## config.mk

```make
export PLATFORM = ihp-sg13g2
export DESIGN_NAME = debounce_multi_flat
export DESIGN_NICKNAME = d
export VERILOG_FILES = /design/src/rtl/debounce_pkg.sv /design/src/rtl/debounce_multi_if.sv /design/src/rtl/debounce_channel.sv /design/src/rtl/debounce_multi.sv /design/src/flat_wrapper.sv
export SDC_FILE = /design/constraint.sdc
export NUM_CORES = 1
export LEC_CHECK = 0
export BUFFER_PORTS_ARGS = -buffer_cell sg13g2_buf_2
export CORE_UTILIZATION = 55
export CTS_CLUSTER_SIZE = 4
export DETAILED_ROUTE_END_ITERATION = 7
export PLACE_DENSITY_LB_ADDON = 0.1
export SLEW_MARGIN = 20
export SYNTH_ARGS = -nofsm -noshare
export SYNTH_HDL_FRONTEND = slang
export SYNTH_SLANG_ARGS = --single-unit
```

## constraint.sdc

```tcl
create_clock -name clk -period 2.2 [get_ports clk]
set_clock_uncertainty 0.1 [all_clocks]
set_input_delay 0.44 -clock clk [delete_from_list [all_inputs] [get_ports clk]]
set_output_delay 0.44 -clock clk [all_outputs]
set_load 0.005 [all_outputs]
```

## src/rtl/debounce_pkg.sv

```systemverilog
// Shared helpers for the multi-channel debouncer: count derivation,
// counter sizing and parameter legality.
package debounce_pkg;

  // Number of clock cycles that make up the stability window.
  // DELAY and CLOCK_PERIOD are in the same time unit (ns).
  function automatic int count_of(longint delay, longint clock_period);
    if (clock_period <= 0) return 0;
    return int'(delay / clock_period);
  endfunction

  // Bits needed to hold 0..count inclusive.
  function automatic int cnt_width(int count);
    return $clog2(count + 1);
  endfunction

  // True when the configuration can be built.
  function automatic bit params_legal(int count, int sync_stages, int channels);
    return (count >= 1) && (sync_stages >= 2) && (channels >= 1);
  endfunction

endpackage

```

## src/rtl/debounce_multi_if.sv

```systemverilog
// Signal bundle between switch inputs, the debouncer and its consumers.
interface debounce_multi_if #(
  parameter int CHANNELS = 4
);
  logic [CHANNELS-1:0] signal_in;
  logic [CHANNELS-1:0] signal_out;
  logic [CHANNELS-1:0] rise;
  logic [CHANNELS-1:0] fall;
  logic                any_event;

  modport master (
    output signal_in,
    input  signal_out, rise, fall, any_event
  );

  modport slave (
    input  signal_in,
    output signal_out, rise, fall, any_event
  );
endinterface

```

## src/rtl/debounce_channel.sv

```systemverilog
// One debounced channel: synchroniser, saturating stability counter,
// registered level and single-cycle rise/fall pulses.
module debounce_channel
  import debounce_pkg::*;
#(
  parameter int   COUNT       = 10,
  parameter int   SYNC_STAGES = 2,
  parameter logic RESET_LEVEL = 1'b0
) (
  input  logic clk,
  input  logic rst,
  input  logic signal_i,
  output logic level_o,
  output logic rise_o,
  output logic fall_o,
  output logic evt_d_o
);
  localparam int CNT_W = cnt_width(COUNT);
  localparam logic [CNT_W-1:0] CNT_MAX = CNT_W'(COUNT);

  logic [SYNC_STAGES-1:0] sync_q;
  logic                   hist_q;
  logic                   out_q, out_d;
  logic                   rise_q, rise_d;
  logic                   fall_q, fall_d;
  logic [CNT_W-1:0]       cnt_q, cnt_d;
  logic                   s;

  assign s = sync_q[SYNC_STAGES-1];

  // Counter restarts on any synchronised change; once saturated the level is accepted.
  always_comb begin
    cnt_d  = cnt_q;
    out_d  = out_q;
    rise_d = 1'b0;
    fall_d = 1'b0;
    if (s != hist_q) begin
      cnt_d = '0;
    end else if (cnt_q == CNT_MAX) begin
      if (s != out_q) begin
        out_d  = s;
        rise_d = s;
        fall_d = ~s;
      end
    end else begin
      cnt_d = cnt_q + CNT_W'(1);
    end
  end

  // Synchroniser shift, history, counter and output registers.
  always_ff @(posedge clk) begin
    if (rst) begin
      sync_q <= {SYNC_STAGES{RESET_LEVEL}};
      hist_q <= RESET_LEVEL;
      out_q  <= RESET_LEVEL;
      cnt_q  <= '0;
      rise_q <= 1'b0;
      fall_q <= 1'b0;
    end else begin
      sync_q <= {sync_q[SYNC_STAGES-2:0], signal_i};
      hist_q <= s;
      out_q  <= out_d;
      cnt_q  <= cnt_d;
      rise_q <= rise_d;
      fall_q <= fall_d;
    end
  end

  assign level_o = out_q;
  assign rise_o  = rise_q;
  assign fall_o  = fall_q;
  assign evt_d_o = rise_d | fall_d;

endmodule

```

## src/rtl/debounce_multi.sv

```systemverilog
// Multi-channel switch debouncer: independent channels plus a shared
// registered any_event flag aligned with the per-channel pulses.
module debounce_multi
  import debounce_pkg::*;
#(
  parameter int     CHANNELS     = 4,
  parameter longint DELAY        = 10_000_000, // ns
  parameter longint CLOCK_PERIOD = 20,         // ns
  parameter int     SYNC_STAGES  = 2,
  parameter logic   RESET_LEVEL  = 1'b0
) (
  input  logic            clk,
  input  logic            rst,
  debounce_multi_if.slave bus
);
  localparam int COUNT = count_of(DELAY, CLOCK_PERIOD);

  if (!params_legal(COUNT, SYNC_STAGES, CHANNELS)) begin : g_illegal
    $fatal(1, "debounce_multi: illegal parameters (COUNT=%0d SYNC_STAGES=%0d CHANNELS=%0d)",
           COUNT, SYNC_STAGES, CHANNELS);
  end

  logic [CHANNELS-1:0] evt_d;
  logic                any_event_q, any_event_d;

  for (genvar i = 0; i < CHANNELS; i++) begin : g_ch
    debounce_channel #(
      .COUNT       (COUNT),
      .SYNC_STAGES (SYNC_STAGES),
      .RESET_LEVEL (RESET_LEVEL)
    ) u_ch (
      .clk      (clk),
      .rst      (rst),
      .signal_i (bus.signal_in[i]),
      .level_o  (bus.signal_out[i]),
      .rise_o   (bus.rise[i]),
      .fall_o   (bus.fall[i]),
      .evt_d_o  (evt_d[i])
    );
  end

  // Any channel about to pulse on this edge.
  always_comb begin
    any_event_d = |evt_d;
  end

  // Register the flag so it lands on the same edge as rise/fall.
  always_ff @(posedge clk) begin
    if (rst) any_event_q <= 1'b0;
    else     any_event_q <= any_event_d;
  end

  assign bus.any_event = any_event_q;

endmodule

```

## src/flat_wrapper.sv

```systemverilog
// flat-port wrapper written by rule: the top's interface ports become plain ports
module debounce_multi_flat import debounce_pkg::*;
#(
  parameter int     CHANNELS     = 4,
  parameter longint DELAY        = 10_000_000,      
  parameter longint CLOCK_PERIOD = 20,              
  parameter int     SYNC_STAGES  = 2,
  parameter logic   RESET_LEVEL  = 1'b0
)
  (clk, rst, bus_signal_in, bus_signal_out, bus_rise, bus_fall, bus_any_event);
  debounce_multi_if #(.CHANNELS(CHANNELS)) bus_i ();
  input  logic clk;
  input  logic rst;
  input wire logic [$bits(bus_i.signal_in)-1:0] bus_signal_in;
  output wire logic [$bits(bus_i.signal_out)-1:0] bus_signal_out;
  output wire logic [$bits(bus_i.rise)-1:0] bus_rise;
  output wire logic [$bits(bus_i.fall)-1:0] bus_fall;
  output wire logic [$bits(bus_i.any_event)-1:0] bus_any_event;
  assign bus_i.signal_in = bus_signal_in;
  assign bus_signal_out = bus_i.signal_out;
  assign bus_rise = bus_i.rise;
  assign bus_fall = bus_i.fall;
  assign bus_any_event = bus_i.any_event;
  debounce_multi #(.CHANNELS(CHANNELS), .DELAY(DELAY), .CLOCK_PERIOD(CLOCK_PERIOD), .SYNC_STAGES(SYNC_STAGES), .RESET_LEVEL(RESET_LEVEL)) u_core (.clk(clk), .rst(rst), .bus(bus_i));
endmodule
```

==> metrics.csv, run 1 <==
metric;value;unit
status;finished with violations;
failing checks;fanout limit;
Clock H-tree levels;4;
worst hold path depth;2;
placed inst area;9625;sq um
Inserted Diodes;0;
Critical Path AT;1620;ps
share of the synthesized area in the top cell type;54.70;%
Slew Limit Fails;0;
Resize count post-CTS;0;
wire length per cell;18.35;um
max-fanout violation count;1;
clk slew on worst S/H paths;40;ps
post-route cell area;10080;sq um
DRT Wirelength;11.53;mm
# IOs;19;
n_taps;0;
DRC;0;
share of cells above drive strength 1;7.166;%
PD cells;358.5;nW/um^2
Sequential Area;4948;sq um
reg2reg start;u_core.g_ch[1].u_ch.cnt_q[0]$_SDFFE_PP0N_;
# rows;33;
WL Metal3;4.662;mm
clock sinks;101;
element type at the critical path end;register;
die area;26650;sq um
worst-margin pin slew;520.0;ps
setup slack, reg-to-reg;700;ps
multi-input logic area;3553;sq um
worst hold endpoint;u_core.g_ch[3].u_ch.sync_q[0]$_SDFF_PP0_;
Worst VDD drop;4.333;mV
non-filler cells, final;628;
fin util;63.27;%
Ys Warns;1;
commonest cells in the netlist;101 x dfrbpq_1, 90 x nor2_1, 40 x xnor2_1;
Root Driver;buf_4;
crit path time final;1499;ps
PnR Total Power;3.613;mW
Mapped Cells;506;
# setup viols final;0;
pin count of the biggest net entering global routing;17;
Worst Path Max Fanout;8;
post-layout net count;625;
Antenna Nets Post-Route;0;
Initial Utilization;56.79;%
Final HPWL DP;8.738;mm
Routed Metal2 length;6.669;mm
Post-CTS Setup Bufs;0;
global-route wire length before repair;19.61;mm
GPL Wtd Cong;0.4612;
CTS tree;done;
initial antenna violation count;0;
DRT Pass-1 Iters;4;
sequential element share of the synthesized area;54.70;%
total negative setup slack;0;ps
Hold Path Class;input pin to register;
dominant synthesized flop cell;dfrbpq_1;
Vias/cell;5.306;
port bufs;18;
CTS Hold Bufs;0;
WP data required;2320;ps
max cap viols;0;
via count;3332;
Synth Cell Area;9045;sq um
Tcrit/Tclk final;68.14;%
fmax;667.0;MHz
Slew headroom;79.26;%
worst skew pair latency;340;ps
r2r endpoint;u_core.g_ch[1].u_ch.cnt_q[14]$_SDFFE_PP0N_;
Area Growth Syn to Fin;11.41;%
cells on worst reg2reg path;6;
dpl cells;600;
GRT Util Overall;6.409;%
register bit total from synthesis;101;
WL Metal4;193;um
TritonCTS buffer count;17;
final hold violation count;0;
die width;163.2;um
Max Buffers Root-to-Sink;2;
dominant cells by area after synthesis;dfrbpq_1 55%, nor2_1 7.2%, xnor2_1 6.4%, xor2_1 5.1%, nand3_1 2.7%;
GRT Residual Overflow;0;
leakage power;404.6;nW
vias in the first global route;3421;
most frequent cell after synthesis;dfrbpq_1;
synthesized area per cell;17.88;sq um
crit path kind;register to register;
Core Footprint;15930;sq um
# fillers;801;
Die Y;163.2;um
Netlist cell types;32;
CP Launch Type;register;
unrepaired setup endpoints after global routing;false;
cell taking the most area after synthesis;dfrbpq_1;
initial DRC count;198;
HP Start;bus_signal_in[3];
cells by family (layout without fill, tap and decap cells):
kind of cell    Yosys count  after routing  share of synthesized area [%]
simple gates            251            251                          25.28
flops                   101            101                          54.70
xor+xnor                 72             72                          11.55
buf+inv                  61             83                          5.938
compound gates           17             17                          1.845
mux                       3              3                         0.6018
other cells               1            101                        0.08024
worst max-delay path: stages (launching register included):
cell and delay (ps):
dfrbpq_1 240, and4_1 230, nand4_1 290, buf_1 230
nor3_2 110, xnor2_1 130, nor2_1 50
flip-flops by register name (all words and copies together), names as in the netlist:
register                  count
u_core.g_ch.u_ch.cnt_q       76
u_core.g_ch.u_ch.sync_q       8
u_core.g_ch.u_ch.fall_o       4
u_core.g_ch.u_ch.hist_q       4
u_core.g_ch.u_ch.level_o      4
u_core.g_ch.u_ch.rise_o       4
u_core.bus.any_event          1
worst max path at each step:
| stage | slack (ps) | depth (start not counted) | to | startpoint |
|---|---|---|---|---|
| floorplan | 950 | 5 | u_core.g_ch[1].u_ch.cnt_q[10]$_SDFFE_PP0N_ | rst |
| global placement | 760 | 6 | u_core.g_ch[1].u_ch.cnt_q[15]$_SDFFE_PP0N_ | u_core.g_ch[1].u_ch.cnt_q[0]$_SDFFE_PP0N_ |
| detailed placement | 700 | 6 | u_core.g_ch[1].u_ch.cnt_q[14]$_SDFFE_PP0N_ | u_core.g_ch[1].u_ch.cnt_q[0]$_SDFFE_PP0N_ |
| CTS | 700 | 6 | u_core.g_ch[1].u_ch.cnt_q[14]$_SDFFE_PP0N_ | u_core.g_ch[1].u_ch.cnt_q[0]$_SDFFE_PP0N_ |
| global route | 580 | 6 | u_core.g_ch[1].u_ch.cnt_q[12]$_SDFFE_PP0N_ | u_core.g_ch[1].u_ch.cnt_q[0]$_SDFFE_PP0N_ |
| finish | 700 | 6 | u_core.g_ch[1].u_ch.cnt_q[14]$_SDFFE_PP0N_ | u_core.g_ch[1].u_ch.cnt_q[0]$_SDFFE_PP0N_ |
through the flow:
step | hold slack, ps | worst slack [ps]
floorplan | 146.4 | 945.1
global placement | 148.4 | 759.2
detailed placement | 155.2 | 703.8
CTS | 135.6 | 697.6
global route | 124.3 | 580.3
finish | 156.8 | 700.8
where the power goes:
part	total, mW	switching, mW	internal (mW)
Sequential	2.53	0.0176	2.51
Combinational	0.0805	0.0543	0.0262
Clock	1.01	0.442	0.563
layer usage:
metal   vias to the layer above  track usage [%]  part of all wire (%)
Metal4                        0                0                   1.7
Metal1                     1868                -                     -
Metal5                        -                0                     0
Metal3                       47            9.382                    40
Metal2                     1417            17.13                    58
area by class of cell:
cell class	count	area share, %
sequential	101	49.10
multi-input combinational	343	35.25
tie	101	7.274
clock buffer	17	3.889
timing repair buffer	33	2.701
inverter	22	1.188
clock inverter	11	0.5942
cell usage in the layout, fill, tap and decap left out, drive strengths merged, types with 5 or more instances in the layout:
| master | Yosys | final |
|---|---|---|
| nand4 | 17 | 17 |
| o21ai | 8 | 8 |
| and4 | 9 | 9 |
| inv | 22 | 33 |
| a21oi | 5 | 5 |
| dfrbpq | 101 | 101 |
| nor3 | 18 | 18 |
| nor2b | 18 | 18 |
| xnor2 | 40 | 40 |
| tiehi | 1 | 101 |
| buf | 39 | 50 |
| nand2 | 26 | 26 |
| nor4 | 16 | 16 |
| or2 | 7 | 7 |
| nor2 | 92 | 92 |
| xor2 | 32 | 32 |
| and2 | 7 | 7 |
| nand3 | 27 | 27 |
Note: power is estimated with default switching activity, not from simulation.
==> run 2: changes to the inputs <==
clock period = 1.55 ns   (was 2.2 ns; I/O delays follow)
==> run 2 against run 1 <==
The run still ends with fanout limit unresolved. Cell count up 0.80%. Routed wire length down 1.5%. Register-to-register slack got worse by 560 ps. Critical path type unchanged. Largest cell class unchanged. Largest power group unchanged.
==> metrics.csv, run 2 (synthesis results as in run 1) <==
metric;value;unit;change
Inserted Diodes;0;;unchanged
leakage power;399.5;nW;-1.3%
final hold violation count;0;;unchanged
Antenna Nets Post-Route;0;;unchanged
buffers and inverters on the worst path;1;;unchanged
Resize count post-CTS;0;;unchanged
wire length per cell;17.93;um;-2.3%
n_taps;0;;unchanged
clock sinks;101;;unchanged
TritonCTS buffer count;17;;unchanged
die width;163.2;um;unchanged
hold slack;26.51;ps;-130.3 ps
GPL Wtd Cong;0.4637;;+0.54%
Most common cell on crit path;nand4_1;;
DRT Wirelength;11.35;mm;-1.5%
worst skew pair latency;340;ps;about the same
Max Buffers Root-to-Sink;2;;unchanged
via count;3299;;-0.99%
Routed Metal2 length;6.470;mm;-3.0%
WL Metal3;4.691;mm;+0.62%
global-route wire length before repair;19.43;mm;-0.88%
vias in the first global route;3389;;-0.94%
WP data required;1670;ps;-650 ps
die area;26650;sq um;unchanged
failing checks;fanout limit;;
# setup viols final;0;;unchanged
GRT Residual Overflow;0;;unchanged
WL Metal4;184;um;-4.7%
# rows;33;;unchanged
top flop regs;u_core.g_ch.u_ch.cnt_q x76, u_core.g_ch.u_ch.sync_q x8;;
Worst VDD drop;7.855;mV;+81%
placed inst area;9669;sq um;+0.45%
CP Launch Type;register;;
crit path kind;register to register;;
worst-margin pin slew;394.1;ps;-125.9 ps
port bufs;18;;unchanged
Clock H-tree levels;4;;unchanged
DRC;0;;unchanged
unrepaired setup endpoints after global routing;false;;
max-fanout violation count;1;;unchanged
status;finished with violations;;
Post-CTS Setup Bufs;0;;unchanged
Area Growth Syn to Fin;11.90;%;
family with the most delay on the worst path;simple AND/OR/NAND/NOR gates;;
initial antenna violation count;0;;unchanged
post-route cell area;10120;sq um;+0.43%
PD cells;507.5;nW/um^2;+42%
Core Footprint;15930;sq um;unchanged
total negative setup slack;0;ps;unchanged
share of cells above drive strength 1;7.741;%;+0.58 points
max cap viols;0;;unchanged
max FFs per register;76;;unchanged
CTS Hold Bufs;0;;unchanged
Top reg by flops;u_core.g_ch.u_ch.cnt_q;;
Final HPWL DP;8.634;mm;-1.2%
Initial Utilization;56.79;%;unchanged
DRT Pass-1 Iters;4;;unchanged
element type at the critical path end;register;;
Worst Path Max Fanout;7;;-1
initial DRC count;206;;+4.0%
GRT Util Overall;6.270;%;-0.14 points
Hold Path Class;input pin to register;;
# fillers;811;;+1.2%
Critical Path AT;1530;ps;-90 ps
Tcrit/Tclk final;91.01;%;+23 points
clk slew on worst S/H paths;40;ps;about the same
crit path max-delay cell type;dfrbpq_1;;
Vias/cell;5.212;;-1.8%
Slew headroom;84.28;%;+5.0 points
crit path cell chain;nand4_1, nor3_2, buf_1, nand4_1, xor2_1, nor2_2;;
Slew Limit Fails;0;;unchanged
Die Y;163.2;um;unchanged
commonest non-fill, non-tap cells in the layout;101 x dfrbpq_1, 101 x tiehi, 90 x nor2_1, 40 x xnor2_1, 33 x inv_1;;
post-layout net count;630;;+0.80%
Root Driver;buf_4;;
CP peak stage delay;230;ps;-60 ps
crit path time final;1411;ps;-88.48 ps
pin count of the biggest net entering global routing;17;;unchanged
fin util;63.55;%;+0.27 points
fmax;708.9;MHz;+6.3%
CTS tree;done;;
# IOs;19;;unchanged
## run 2: layer usage
metal	part of all wire, %	global-route usage (%)
Metal5	0.026	0
Metal4	1.6	0
Metal3	41	9.475
Metal2	57	16.37
## run 2: final timing paths
check                                                                  end  slack, ps  cells after the start                                 startpoint
worst min-delay path              u_core.g_ch[1].u_ch.sync_q[0]$_SDFF_PP0_         30                      2                           bus_signal_in[1]
worst min register to register    u_core.g_ch[0].u_ch.sync_q[1]$_SDFF_PP0_        160                      1   u_core.g_ch[0].u_ch.sync_q[0]$_SDFF_PP0_
worst max-delay path            u_core.g_ch[2].u_ch.cnt_q[12]$_SDFFE_PP0N_        140                      6  u_core.g_ch[2].u_ch.cnt_q[1]$_SDFFE_PP0N_
worst max register to register  u_core.g_ch[2].u_ch.cnt_q[12]$_SDFFE_PP0N_        140                      6  u_core.g_ch[2].u_ch.cnt_q[1]$_SDFFE_PP0N_
## run 2: final cells by class
class                      count  area, sq um  area share, %
multi-input combinational    343         3553          35.10
clock buffer                  17        391.9          3.872
inverter                      22        119.8          1.183
timing repair buffer          38        315.7          3.119
sequential                   101         4948          48.89
clock inverter                11        59.88         0.5916
tie                          101        733.0          7.243
## run 2: through the flow
step | cells | total power [mW] | worst slack, ps
floorplan | 606 | 3.723 | 307.0
global placement | 605 | 3.736 | 224.3
detailed placement | 605 | 3.739 | 159.0
CTS | 633 | 5.173 | 133.5
global route | 633 | 5.296 | 19.21
finish | 633 | 5.136 | 139.3
## run 2: power breakdown
group	internal [mW]	switching, mW
Combinational	0.0392	0.0792
Clock	0.800	0.633
Sequential	3.56	0.0222
## run 2: worst register-to-register path: stages, from the launching register on
cell and delay (ps):
dfrbpq_1 230, nand4_1 230, nor3_2 200, buf_1 190
nand4_1 160, xor2_1 130, nor2_2 50
==> run 3: changes to the inputs <==
CAP_MARGIN = 5   (was unset)
SETUP_SLACK_MARGIN = 0.5   (was unset)
==> run 3 against run 2 <==
The run still ends with fanout limit unresolved. Sequential cell count is the same. Routed wire length is 31% higher. Hold slack improved by 3.6 ps. Design area increased by 16%. Clock-buffer cell count unchanged. First-iteration DRC count grew 52%. Non-clock buffer count grew 125. Via count grew 22%. Total power rose by 1.6%. Cell count is 20% higher. Critical path depth did not move. Register-to-register slack better by 140 ps. Critical endpoint is now u_core.g_ch[2].u_ch.cnt_q[18]$_SDFFE_PP0N_. Largest cell class unchanged. Largest power group unchanged.
==> metrics.csv, run 3 (synthesis results as in run 1) <==
metric;value;unit;change
Antenna Nets Post-Route;0;;unchanged
CP Launch Type;register;;
element type at the critical path end;register;;
die width;163.2;um;unchanged
Worst Path Max Fanout;5;;-2
Clock H-tree levels;4;;unchanged
unrepaired setup endpoints after global routing;true;;
status;finished with violations;;
commonest non-fill, non-tap cell in the layout;buf_1;;
CP peak stage delay;210;ps;-20 ps
port bufs;18;;unchanged
setup slack, reg-to-reg;270;ps;+140 ps
Tcrit/Tclk final;82.29;%;-8.7 points
Routed Metal2 length;8.570;mm;+32%
worst-margin pin slew;257.8;ps;-136.3 ps
cells on worst reg2reg path;6;;unchanged
Place WS;155.4;ps;-3.617 ps
Root Driver;buf_4;;
GRT Residual Overflow;0;;unchanged
worst skew pair latency;340;ps;about the same
crit path cell chain;nand4_1, nor3_2, buf_1, nand4_1, xnor2_1, nor2b_1;;
GRT Util Overall;7.573;%;+1.3 points
PD cells;445.7;nW/um^2;-12%
clock sinks;101;;unchanged
Slew headroom;89.72;%;+5.4 points
# setup viols final;0;;unchanged
GPL Wtd Cong;0.4817;;+3.9%
r2r endpoint;u_core.g_ch[2].u_ch.cnt_q[18]$_SDFFE_PP0N_;;
# rows;33;;unchanged
crit path kind;register to register;;
final hold violation count;0;;unchanged
global-route wire length before repair;23.31;mm;+20%
buffers and inverters on the worst path;1;;unchanged
family with the most delay on the worst path;simple AND/OR/NAND/NOR gates;;
DRT Pass-1 Iters;4;;unchanged
via count;4017;;+22%
Final HPWL DP;8.842;mm;+2.4%
Top reg by flops;u_core.g_ch.u_ch.cnt_q;;
DRT Wirelength;14.83;mm;+31%
WP depth;6;;unchanged
Slew Limit Fails;0;;unchanged
Vias/cell;5.299;;+1.7%
Initial Utilization;56.79;%;unchanged
WL Metal4;755;um;+310%
non-filler cells, final;758;;+20%
Critical Path AT;1390;ps;-140 ps
Inserted Diodes;0;;unchanged
n_taps;0;;unchanged
WL Metal3;5.488;mm;+17%
post-layout net count;755;;+20%
# IOs;19;;unchanged
Area Growth Syn to Fin;29.43;%;
fmax;784.0;MHz;+11%
Setup crit end;u_core.g_ch[2].u_ch.cnt_q[18]$_SDFFE_PP0N_;;
setup ws final;274.5;ps;+135.2 ps
crit path time final;1275;ps;-135.2 ps
initial DRC count;313;;+52%
die area;26650;sq um;unchanged
WP data required;1660;ps;about the same
TritonCTS buffer count;17;;unchanged
share of cells above drive strength 1;24.54;%;+17 points
DRC;0;;unchanged
# fillers;692;;-15%
dpl cells;603;;-0.33%
CTS tree;done;;
hold slack;30.09;ps;+3.577 ps
Worst VDD drop;5.031;mV;-36%
Crit. Startpoint;u_core.g_ch[2].u_ch.cnt_q[6]$_SDFFE_PP0N_;;
initial antenna violation count;0;;unchanged
max-fanout violation count;1;;unchanged
max cap viols;0;;unchanged
failing checks;fanout limit;;
pin count of the biggest net entering global routing;17;;unchanged
Hold Path Class;input pin to register;;
Core Footprint;15930;sq um;unchanged
reg2reg start;u_core.g_ch[2].u_ch.cnt_q[6]$_SDFFE_PP0N_;;
vias in the first global route;3929;;+16%
Max Buffers Root-to-Sink;2;;unchanged
Die Y;163.2;um;unchanged
total negative setup slack;0;ps;unchanged
max FFs per register;76;;unchanged
wire length per cell;19.57;um;+9.1%
clk slew on worst S/H paths;40;ps;about the same
top flop regs;u_core.g_ch.u_ch.cnt_q x76, u_core.g_ch.u_ch.sync_q x8;;
crit path max-delay cell type;dfrbpq_2;;
Most common cell on crit path;nand4_1;;
leakage power;335.7;nW;-16%
commonest non-fill, non-tap cells in the layout;104 x buf_1, 101 x tiehi, 77 x nor2_1, 51 x dfrbpq_1, 50 x dfrbpq_2;;
-- run 3: cell types whose count changed in the layout (fill, tap and decap cells not counted), moves of 12 or more --
| cell | previous run | this run |
|---|---|---|
| buf_1 | 16 | 104 |
| buf_2 | 22 | 41 |
| buf_8 | 16 | 28 |
| dfrbpq_1 | 101 | 51 |
| dfrbpq_2 | 0 | 50 |
| nor2_1 | 90 | 77 |
| nor2_2 | 2 | 15 |
| nor4_1 | 14 | 1 |
| nor4_2 | 2 | 15 |
-- run 3: layer usage --
metal	global-route usage [%]	vias up	part of all wire, %
Metal1	-	2132	-
Metal2	20.27	1760	58
Metal3	10.77	123	37
Metal4	0.3792	2	5.1
Metal5	0	-	0.11
-- run 3: area by class of cell --
class	count	area [sq um]	area share, %
repair buffers	163	1502	12.83
multi-input cells	343	3861	32.98
flip-flops and latches	101	5039	43.04
clock buffers	17	391.9	3.348
inverters	22	119.8	1.023
clock inverters	11	59.88	0.5115
tie cells	101	733.0	6.262
-- run 3: worst min path at each step --
| stage | start | to | slack (ps) | cells after the start |
|---|---|---|---|---|
| after floorplan | u_core.g_ch[0].u_ch.sync_q[0]$_SDFF_PP0_ | u_core.g_ch[0].u_ch.sync_q[1]$_SDFF_PP0_ | 150 | 1 |
| after global placement | u_core.g_ch[2].u_ch.sync_q[0]$_SDFF_PP0_ | u_core.g_ch[2].u_ch.sync_q[1]$_SDFF_PP0_ | 150 | 1 |
| after detailed placement | u_core.g_ch[2].u_ch.sync_q[0]$_SDFF_PP0_ | u_core.g_ch[2].u_ch.sync_q[1]$_SDFF_PP0_ | 150 | 1 |
| after CTS | bus_signal_in[1] | u_core.g_ch[1].u_ch.sync_q[0]$_SDFF_PP0_ | 6 | 2 |
| after global routing | bus_signal_in[0] | u_core.g_ch[0].u_ch.sync_q[0]$_SDFF_PP0_ | 3 | 2 |
| final | bus_signal_in[0] | u_core.g_ch[0].u_ch.sync_q[0]$_SDFF_PP0_ | 30 | 2 |
-- run 3: metrics by stage --
stage / power (mW) / cell area (sq um) / utilization [%]
6_report: 5.218 / 11710 / 73.50
5_1_grt: 5.382 / 11710 / 73.50
4_1_cts: 5.212 / 11170 / 70.14
3_5_place_dp: 3.740 / 9743 / 61.18
3_3_place_gp: 3.736 / 9743 / 61.18
2_1_floorplan: 3.732 / 9914 / -
-- run 3: what timing repair did --
| action | 4_1_cts | 5_1_grt |
|---|---|---|
| pin swaps | 41 | 49 |
| endpoints found under the hold margin | 0 | 3 |
| gates resized for setup | 82 | 45 |
| setup buffers | 88 | 36 |
| hold buffers | 0 | 3 |
| setup endpoints to repair | 70 | 94 |
-- run 3: power by group --
group	switching (mW)	internal, mW
sequential	0.0180	3.57
combinational	0.107	0.0760
clock	0.644	0.801
total	0.769	4.45
